$ cat config.mk
export PLATFORM = ihp-sg13g2
export DESIGN_NAME = dmem_arbiter
export DESIGN_NICKNAME = d
export VERILOG_FILES = /design/src/rtl/dmem_arbiter.sv
export SDC_FILE = /design/constraint.sdc
export NUM_CORES = 1
export LEC_CHECK = 0
export BUFFER_PORTS_ARGS = -buffer_cell sg13g2_buf_2
export CAP_MARGIN = 20
export CORE_MARGIN = 22
export CORE_UTILIZATION = 40
export DETAILED_ROUTE_END_ITERATION = 10
export PLACE_DENSITY = 0.72
export SYNTH_ARGS = -nofsm -noshare
export SYNTH_HDL_FRONTEND = slang
export SYNTH_SLANG_ARGS = --single-unit
$ cat constraint.sdc
create_clock -name clk -period 2.33 [get_ports clk]
set_input_delay 0.466 -clock clk [delete_from_list [all_inputs] [get_ports clk]]
set_output_delay 0.466 -clock clk [all_outputs]
set_load 0.005 [all_outputs]
$ cat src/rtl/dmem_arbiter.sv
`timescale 1ns/1ps
// -----------------------------------------------------------------------------
// dmem_arbiter
//
// Purpose:
//   Shares one data-memory port between an instruction-side requester (port 0)
//   and a load/store requester (port 1). One access is in flight at a time.
//   A three-state FSM (IDLE -> BUSY -> RESP) grants a port, runs the memory
//   access with a wait-state timeout, then returns a one-cycle done strobe
//   with read data and an error qualifier.
//
// Ports:
//   clk, rst_n                 clock (rising edge), async active-low reset
//   req0/1, we0/1, addr0/1,
//   wd0/1, dtype0/1            per-port request and its fields
//   gnt0/1                     combinational accept (IDLE only, one-hot)
//   done0/1                    one-cycle completion strobe (RESP)
//   rdata, err                 response data / error, held until next RESP
//   mem_valid, mem_A, mem_WE,
//   mem_WD, mem_dataType       memory request, driven while BUSY
//   mem_ready, mem_RD          memory completion and read data
//   busy                       high whenever the FSM is not IDLE
// -----------------------------------------------------------------------------
module dmem_arbiter #(
    parameter int ADDR_WIDTH = 16,
    parameter int DATA_WIDTH = 32,
    parameter int TIMEOUT    = 15
) (
    input  logic                  clk,
    input  logic                  rst_n,
    input  logic                  req0,
    input  logic                  req1,
    input  logic                  we0,
    input  logic                  we1,
    input  logic [ADDR_WIDTH-1:0] addr0,
    input  logic [ADDR_WIDTH-1:0] addr1,
    input  logic [DATA_WIDTH-1:0] wd0,
    input  logic [DATA_WIDTH-1:0] wd1,
    input  logic [1:0]            dtype0,
    input  logic [1:0]            dtype1,
    output logic                  gnt0,
    output logic                  gnt1,
    output logic                  done0,
    output logic                  done1,
    output logic [DATA_WIDTH-1:0] rdata,
    output logic                  err,
    output logic                  mem_valid,
    output logic [ADDR_WIDTH-1:0] mem_A,
    output logic                  mem_WE,
    output logic [DATA_WIDTH-1:0] mem_WD,
    output logic [1:0]            mem_dataType,
    input  logic                  mem_ready,
    input  logic [DATA_WIDTH-1:0] mem_RD,
    output logic                  busy
);

    typedef enum logic [1:0] {
        S_IDLE = 2'd0,
        S_BUSY = 2'd1,
        S_RESP = 2'd2
    } state_t;

    localparam logic [1:0] DTYPE_ILLEGAL = 2'b11;
    // The counter holds 0 in the first BUSY cycle, so the last allowed BUSY
    // cycle is the one where it reads TIMEOUT-1.
    localparam logic [7:0] CNT_LAST = 8'(TIMEOUT - 1);

    state_t                state_q, state_d;
    logic                  last_grant_q, last_grant_d;
    logic [7:0]            cnt_q, cnt_d;
    logic                  port_q, port_d;
    logic                  we_q, we_d;
    logic [ADDR_WIDTH-1:0] addr_q, addr_d;
    logic [DATA_WIDTH-1:0] wd_q, wd_d;
    logic [1:0]            dtype_q, dtype_d;
    logic [DATA_WIDTH-1:0] rdata_q, rdata_d;
    logic                  err_q, err_d;

    logic [1:0] req_v;
    logic [1:0] gnt_v;
    logic [1:0] done_v;
    logic       win;
    logic       grant_fire;
    logic       illegal;
    logic       timed_out;

    assign req_v     = {req1, req0};
    assign illegal   = (dtype_q == DTYPE_ILLEGAL);
    assign timed_out = (cnt_q == CNT_LAST);

    // Round-robin: a lone requester wins; under contention the port that was
    // not served last wins.
    always_comb begin
        win = 1'b0;
        if (req_v == 2'b11) begin
            win = ~last_grant_q;
        end else begin
            win = req1;
        end
    end

    // rst_n gates the grant so no accept is signalled while reset is held.
    assign grant_fire = rst_n && (state_q == S_IDLE) && (|req_v);

    // Per-port grant and done decode.
    genvar gi;
    generate
        for (gi = 0; gi < 2; gi++) begin : g_port
            assign gnt_v[gi]  = grant_fire && (win == 1'(gi));
            assign done_v[gi] = (state_q == S_RESP) && (port_q == 1'(gi));
        end
    endgenerate

    // ---------------------------------------------------------------- state reg
    always_ff @(posedge clk or negedge rst_n) begin
        if (!rst_n) begin
            state_q      <= S_IDLE;
            last_grant_q <= 1'b1;
            cnt_q        <= '0;
            port_q       <= 1'b0;
            we_q         <= 1'b0;
            addr_q       <= '0;
            wd_q         <= '0;
            dtype_q      <= '0;
            rdata_q      <= '0;
            err_q        <= 1'b0;
        end else begin
            state_q      <= state_d;
            last_grant_q <= last_grant_d;
            cnt_q        <= cnt_d;
            port_q       <= port_d;
            we_q         <= we_d;
            addr_q       <= addr_d;
            wd_q         <= wd_d;
            dtype_q      <= dtype_d;
            rdata_q      <= rdata_d;
            err_q        <= err_d;
        end
    end

    // --------------------------------------------------------------- next state
    always_comb begin
        state_d = state_q;
        unique case (state_q)
            S_IDLE: begin
                if (|req_v) begin
                    state_d = S_BUSY;
                end
            end
            S_BUSY: begin
                // Illegal sizes never touch memory; mem_ready beats timeout.
                if (illegal || mem_ready || timed_out) begin
                    state_d = S_RESP;
                end
            end
            S_RESP: begin
                state_d = S_IDLE;
            end
            default: begin
                state_d = S_IDLE;
            end
        endcase
    end

    // ----------------------------------------------------------------- datapath
    always_comb begin
        last_grant_d = last_grant_q;
        cnt_d        = cnt_q;
        port_d       = port_q;
        we_d         = we_q;
        addr_d       = addr_q;
        wd_d         = wd_q;
        dtype_d      = dtype_q;
        rdata_d      = rdata_q;
        err_d        = err_q;
        unique case (state_q)
            S_IDLE: begin
                if (|req_v) begin
                    port_d  = win;
                    we_d    = win ? we1    : we0;
                    addr_d  = win ? addr1  : addr0;
                    wd_d    = win ? wd1    : wd0;
                    dtype_d = win ? dtype1 : dtype0;
                    cnt_d   = '0;
                end
            end
            S_BUSY: begin
                cnt_d = cnt_q + 8'd1;
                if (illegal) begin
                    err_d = 1'b1;
                end else if (mem_ready) begin
                    err_d = 1'b0;
                    if (!we_q) begin
                        rdata_d = mem_RD;
                    end
                end else if (timed_out) begin
                    err_d   = 1'b1;
                    rdata_d = '0;
                end
            end
            S_RESP: begin
                last_grant_d = port_q;
            end
            default: begin
            end
        endcase
    end

    // ------------------------------------------------------------------ outputs
    always_comb begin
        gnt0         = gnt_v[0];
        gnt1         = gnt_v[1];
        done0        = done_v[0];
        done1        = done_v[1];
        busy         = (state_q != S_IDLE);
        mem_valid    = (state_q == S_BUSY) && !illegal;
        mem_WE       = (state_q == S_BUSY) && !illegal && we_q;
        mem_A        = addr_q;
        mem_WD       = wd_q;
        mem_dataType = dtype_q;
        rdata        = rdata_q;
        err          = err_q;
    end

endmodule

[Word-level counts from Yosys, hierarchy flattened]
Cells that the tools add are included.
Storage, ports and cells
  bits in registers: 96
  input bits: 139
  output and inout bits: 90
  word-level logic and storage cells: 61
Operators by class
  add/sub/neg operators: 1
  equal/unequal tests: 8
  multiplexer cells: 16
  bitwise gates (word level): 4
  reductions and logical operators: 22
Operator list (number)
  $mux 32: 4
  $mux 16: 1
  $pmux 8 s2: 1
  $add 8x1->8 const B: 1
  $eq 8x4->1 const B: 1
  $logic_and 1x1->1: 8
  $mux 8: 1
  $reduce_and 2->1: 4
  $eq 2x2->1 const B: 3
  $mux 2: 3
  $reduce_bool 2->1: 3
  $mux 1: 5
  $ne 2x2->1 const B: 2
  $not 1->1: 4
  $pmux 2 s2: 1
  $reduce_and 4->1: 1
  $reduce_bool 3->1: 1
  $eq 2x1->1 const B: 1
  $logic_not 2->1: 1
  $logic_or 1x1->1: 2
  $ne 2x1->1 const B: 1
  $reduce_or 2->1: 1
  $logic_not 1->1: 1

[Longest topological paths before layout]
Gate-level depths: netlist (run 1).
  depth after elaboration: 5
  mapped depth: 8
  gate-level depth less buffers: 4

[Worst setup path before layout (run 1)]
Ideal clock, no wire load.
  kind: input -> output
  start point: input port req0
  end point: output port gnt0
  arrival: 0.967 ns
  data required time: 1.864 ns
  slack: 0.897 ns
  stages: 5
  path buffers: 2
  cells stage by stage: inv_1 o21ai_1 buf_2 buf_4 and3_1
Between the ends
  longest elaborated chain between the ends: 4
  elaborated cells on any way between the ends: 6
  those cells by class: eq/ne (1); mux (1); bitwise (1); reduce/logical (3)
Ends and longest elaborated chain
  from (decl): line 31  | input logic req0,
  $eq 2x2->1: line 95  | if (req_v == 2'b11) begin
  $mux 1: line 95
  $not 1->1: line 109  | assign gnt_v[gi] = grant_fire && (win == 1'(gi));
  $logic_and 1x1->1 (*): line 109
  to (decl): line 41  | output logic gnt0,
Every way passes the cells marked *; elsewhere a longest branch is shown, timed or not.

[Worst setup path in the final report (run 1)]
  start point: register state_q[0]
  end point: output port mem_WE
Between the ends
  longest elaborated chain between the ends: 3
Ends and longest elaborated chain
  from (decl): line 68  | state_t state_q, state_d;
  from (signal assigned): line 128  | state_q <= state_d;
  $eq 2x1->1: line 217  | mem_WE = (state_q == S_BUSY) && !illegal && we_q;
  $logic_and 1x1->1 (2 in a row): line 217
  to (decl): line 49  | output logic mem_WE,
Every way passes these cells.

==> impl_metrics.tcl, run 1 <==
set metrics [dict create \
    outcome "finished, violations left" \
    violations "fanout limit" \
    power_frac_clock_pct 21.7 \
    synthCells 392 \
    cts-resized-gates 0 \
    taps 0 \
    ios 229 \
    wirelength_microns 20500 \
    cts_setup_buffers 0 \
    drt_pass1_iterations 4 \
    first_global_vias 4045 \
    holdWs_ns 0.285 \
    fin_worst_skew_ns 0.00384 \
    max-cap-violations 0 \
    place_congestion 0.623 \
    grt_pass1_wl_microns 30000 \
    fp.coreArea_sq_um 21100 \
    chipWidth_microns 191 \
    hold_violations 0 \
    ctsRootBufferMaster "buf_8" \
    grt_usage_pct 7.43 \
    ys_seq_area_share_pct 54.4 \
    io_buffer_count 228 \
    ir_drop_mv 12.9 \
    p_int_mw 5.37 \
    ys_top_cells_by_area "dfrbpq_1 54%, mux2_1 22%, nand2_1 5.5%" \
    worst_ep_arrival_time_ns 1.09 \
    max_slew.worst_pin.slew_ns 0.305 \
    path_class "reg2out" \
    seq_area_sq_um 4700 \
    synthFlopType "dfrbpq_1" \
    area_growth_syn_to_layout_pct 28.6 \
    dieArea_sq_um 36500 \
    final_common_cell "buf_2" \
    viasPerCell 5.61 \
    startpoint_type "register" \
    num_antenna_cells 0 \
    slew_violations 0 \
    pwr-share-comb_pct 26.9 \
    cts_hold_buffers 0 \
    rows 38 \
    drc 0 \
    h-tree-depth 4 \
    avgSynthCellArea_sq_um 22.1 \
    drv_fanout 1 \
    p_seq_share_pct 51.4 \
    mostFrequentLayoutCells "231 x buf_2, 103 x mux2_1, 96 x dfrbpq_1, 66 x nand2_1, 42 x buf_1" \
    num-fill-cells 1134 \
    cts_inserted_buffers 17 \
    powerDensity_nw_per_um2 620 \
    design_area_sq_um 11100 \
    multi_input_comb_area_sq_um 3240 \
    cts_tree "built" \
    die_y_microns 191 \
    yosysWarnings 1 \
    maxSlewHeadroom_pct 87.8 \
    clkTransAtPathRegs_ns 0.03 \
    antenna_found_initial 0 \
    route.vias.total 3665 \
    p_sw_mw 1.53 \
    drt_iter0_drc 153 \
    max_freq_mhz 642 \
    period_minus_slack_ns 1.56 \
    fin_tns_setup_ns 0 \
    path_max_fanout 7 \
    detail-route-antenna-nets 0 \
    syn_nets 531 \
    synth_top_area_share_pct 54.4 \
    clk_latency_ns 0.29 \
    finalCritPeriodShare_pct 66.8 \
    ys_ff_latch 96 \
    wl_per_cell_microns 31.4 \
    yosysUniqueCellTypes 29 \
    gr-total-overflow 0 \
    start_util_pct 41.0 \
    p_leak_nw 714 \
    cts_sinks 96 \
    place_hpwl_microns 17300 \
    finalNetCount 794 \
    drive_above_1_share_pct 39.1 \
    hp-class "reg2reg" \
    synth_area_sq_um 8650 \
    crit_required_ns 1.86 \
    rsz0062_at_grt "no" \
    setup_viol 0 \
    clock_path_buffers 2 \
    dpl-instance-area_sq_um 10400 \
    swShare_pct 22.2 \
    grt_max_degree 17 \
    synth_area_leader_cell "dfrbpq_1" \
    critPathCaptureType "output pin" \
]
[synth_stat cells (2+ instances only)]
master      n
buf_16      6
and3_1      2
nor2b_2     3
a21oi_1     3
buf_8      11
mux2_1    103
nand2_1    66
nand3_1     2
o21ai_1    39
a21o_1      2
xnor2_1     2
inv_1       7
buf_2       6
and2_1      5
nor3_1      3
and4_1      2
nand4_1     2
nor2b_1     5
a22oi_1     3
buf_4       6
nand2b_1    2
nor2_1     10
dfrbpq_1   96
[routing by layer]
metal / part of all wire, % / track usage, % / wire [microns] / up-vias
Metal1: - / - / - / 1944
Metal5: 0 / 0 / 0 / -
Metal2: 48 / 16.9 / 9900 / 1691
Metal4: 0.69 / 0 / 142 / 0
Metal3: 51 / 13.2 / 10400 / 30
[cell type report]
type / instances / area share (%)
Clock buffer: 17 / 6.73
Timing Repair Buffer: 273 / 21.6
Inverter: 7 / 0.342
Sequential cell: 96 / 42.3
Multi-Input combinational cell: 260 / 29.1
[worst paths after layout]
kind / startpoint / end / slack [ns] / cells after the start
max reg2reg: last_grant_q / mem_WD[11] / 0.91 / 6
max: state_q[0] / mem_WE / 0.77 / 4
min in group asynchronous: rst_n / mem_A[2] / 0.40 / 1
min: err / err / 0.29 / 2
min reg2reg: err / err / 0.29 / 2
max in group asynchronous: rst_n / rdata[13] / 1.16 / 4
[worst max-delay path, cell delays in order, from the launching register on]
cell and delay [ns]:
dfrbpq_1 0.23, nor2b_2 0.21, and2_1 0.16, and2_1 0.12, buf_2 0.09
[power by group through the flow]
stage / combinational (mW) / clock [mW] / sequential, mW
after floorplan: 1.23 / 0 / 3.51
after global placement: 1.84 / 0 / 3.55
after detailed placement: 1.88 / 0 / 3.56
after CTS: 1.87 / 1.53 / 3.56
after global routing: 2.02 / 1.59 / 3.61
final: 1.86 / 1.50 / 3.54
[state kept, by name (all words and copies together) (netlist names)]
register and count:
we_q 1, mem_dataType 2, port_q 1, cnt_q 8, mem_A 16, err 1
state_q 2, mem_WD 32, last_grant_q 1, rdata 32
[per-stage QoR]
stage / instances / utilization (%) / total power, mW / setup WS [ns]
2_1_floorplan: 392 / - / 4.73 / 0.897
3_3_place_gp: 636 / 49.2 / 5.39 / 0.590
3_5_place_dp: 636 / 49.2 / 5.44 / 0.521
4_1_cts: 653 / 52.7 / 6.96 / 0.752
5_1_grt: 653 / 52.7 / 7.22 / 0.681
6_report: 653 / 52.7 / 6.90 / 0.772
[cells by family after synthesis]
kind of cell    share of synthesized area (%)
simple gates                             10.4
mux                                      21.6
flops                                    54.4
compound gates                           5.07
buf+inv                                  8.22
xor+xnor                                0.336
Note: power is estimated with default switching activity, not from simulation.
==> run 2, diff against run 1 <==
ABC_AREA = 1   (was unset)
clock period = 1.6 ns   (was 2.33 ns; I/O delays follow)
==> run 2 against run 1 <==
Effect of this change: the run still ends with fanout limit unresolved; setup slack worse by 0.56 ns; critical path depth is 1 higher; clock skew is 0.0055 ns higher; synthesized area is 3.7% lower; count of clock-buffer cells in the layout stayed put; highest routed layer unchanged; largest cell class unchanged; sequential power is 41% higher; sequential share of layout area is 0.12 points lower; total power is 42% higher; cell count is 21% higher; first-iteration DRC count is 44% higher.
==> impl_metrics.tcl, run 2 <==
set metrics [dict create \
    place_congestion 0.625 \
    ys_top_cells_by_area "dfrbpq_1 56%, nand2_1 12%, a22oi_1 6.6%" \
    clkTransAtPathRegs_ns 0.03 \
    ios 229 \
    drive_above_1_share_pct 33.3 \
    cts-resized-gates 0 \
    start_util_pct 41.4 \
    route.vias.total 4366 \
    outcome "finished, violations left" \
    p_leak_nw 642 \
    path_class "reg2out" \
    max_freq_mhz 722 \
    rows 37 \
    taps 0 \
    yosysUniqueCellTypes 23 \
    area_growth_syn_to_layout_pct 34.0 \
    num-fill-cells 1104 \
    dieArea_sq_um 35500 \
    ys_seq_area_share_pct 56.5 \
    path_max_fanout 6 \
    startpoint_type "register" \
    cts_sinks 96 \
    drt_pass1_iterations 4 \
    syn_nets 651 \
    dpl-instance-area_sq_um 10400 \
    chipWidth_microns 188 \
    hold_violations 0 \
    drc 0 \
    wl_per_cell_microns 27.5 \
    r2r_slack_ns 0.38 \
    yosysWarnings 1 \
    finalCritPeriodShare_pct 86.5 \
    setup_viol 0 \
    critPathMaxStageDelay_ns 0.25 \
    synth.most_common_cell "nand2_1" \
    max_slew.worst_pin.slew_ns 0.307 \
    avgSynthCellArea_sq_um 16.3 \
    grt_pass1_wl_microns 32600 \
    grt_max_degree 17 \
    period_minus_slack_ns 1.38 \
    drt_iter0_drc 220 \
    maxSlewHeadroom_pct 87.8 \
    viasPerCell 5.51 \
    fin_tns_setup_ns 0 \
    crit_required_ns 1.28 \
    violations "fanout limit" \
    antenna_found_initial 0 \
    num_antenna_cells 0 \
    final_common_cell "buf_2" \
    gr-total-overflow 0 \
    fin_worst_skew_ns 0.00936 \
    ir_drop_mv 8.61 \
    cts_tree "built" \
    ys_ff_latch 96 \
    worst_ep_arrival_time_ns 1.06 \
    place_hpwl_microns 18600 \
    clock_path_buffers 2 \
    synth_area_leader_cell "dfrbpq_1" \
    first_global_vias 4632 \
    power_mw 9.80 \
    place_ws_ns 0.163 \
    cts_setup_buffers 0 \
    design_area_sq_um 11200 \
    hp-class "in2reg" \
    synthCells 512 \
    critical_path.top_delay_family "compound AO/OA/AOI/OAI gates" \
    wirelength_microns 21800 \
    synthFlopType "dfrbpq_1" \
    clk_latency_ns 0.29 \
    cts_inserted_buffers 17 \
    io_buffer_count 228 \
    ctsRootBufferMaster "buf_8" \
    synth_top_area_share_pct 56.5 \
    powerDensity_nw_per_um2 878 \
    fp.coreArea_sq_um 20100 \
    slowest_stage "a21oi_1" \
    crit_buf_inv 2 \
    mostFrequentLayoutCells "231 x buf_2, 133 x nand2_1, 96 x dfrbpq_1, 65 x inv_1, 63 x buf_1" \
    post-route-util_pct 55.4 \
    slew_violations 0 \
    synth_area_sq_um 8330 \
    finalNetCount 934 \
    critPathCaptureType "output pin" \
    die_y_microns 188 \
    synth_common_cells "133 x nand2_1, 96 x dfrbpq_1, 65 x inv_1" \
    h-tree-depth 4 \
    max-cap-violations 0 \
    drv_fanout 1 \
    rsz0062_at_grt "no" \
    detail-route-antenna-nets 0 \
    cts_hold_buffers 0 \
    fin_ws_ns 0.215 \
    crit_chain "inv_1 -> a21oi_1 -> nand2_1 -> nor2_1 -> buf_2" \
    grt_usage_pct 8.17 \
]
-- run 2: worst register-to-register path, stage by stage (launching register included) --
cell,delay (ns)
dfrbpq_1,0.17
inv_1,0.04
a21oi_1,0.25
inv_2,0.13
buf_1,0.16
buf_1,0.17
a21oi_1,0.12
a22oi_1,0.07
-- run 2: cell type report --
class                   count  area, sq um  area share [%]
multi-input cells         312         2680            24.0
flip-flops and latches     96         4700            42.1
inverters                  71          408            3.66
clock buffers              17          749            6.71
repair buffers            297         2620            23.5
-- run 2: metal layers --
metal / wire, microns / vias to the layer above / GRT usage, %
Metal4: 312 / 0 / 0
Metal1: - / 2313 / -
Metal2: 10700 / 1985 / 18.8
Metal5: 0 / - / 0
Metal3: 10800 / 68 / 14.3
-- run 2: final timing paths --
| path | startpoint | end | cells after the start |
|---|---|---|---|
| setup / recovery | last_grant_q | gnt1 | 5 |
| hold / removal | addr1[8] | mem_A[8] | 3 |
| setup reg to reg | last_grant_q | mem_A[10] | 7 |
| hold reg to reg | cnt_q[3] | cnt_q[3] | 2 |
| max in group asynchronous | rst_n | rdata[24] | 4 |
| min in group asynchronous | rst_n | cnt_q[7] | 1 |
-- run 2: logic make-up after synthesis --
kind of cell | count (synthesis) | share of synthesized area [%]
AND/OR/NAND/NOR | 166 | 15.1
AO/OA/AOI/OAI | 146 | 17.1
buffers and inverters | 104 | 11.4
flip-flops | 96 | 56.5
-- run 2: where the power goes --
part | internal (mW) | switching, mW
Combinational | 1.20 | 1.41
Sequential | 4.63 | 0.363
Clock | 1.49 | 0.689
-- run 2: through the flow --
step	hold WS, ns	std cells
6_report	0.202	793
5_1_grt	0.163	793
4_1_cts	0.181	793
3_5_place_dp	0.279	776
3_3_place_gp	0.274	776
2_1_floorplan	0.262	512
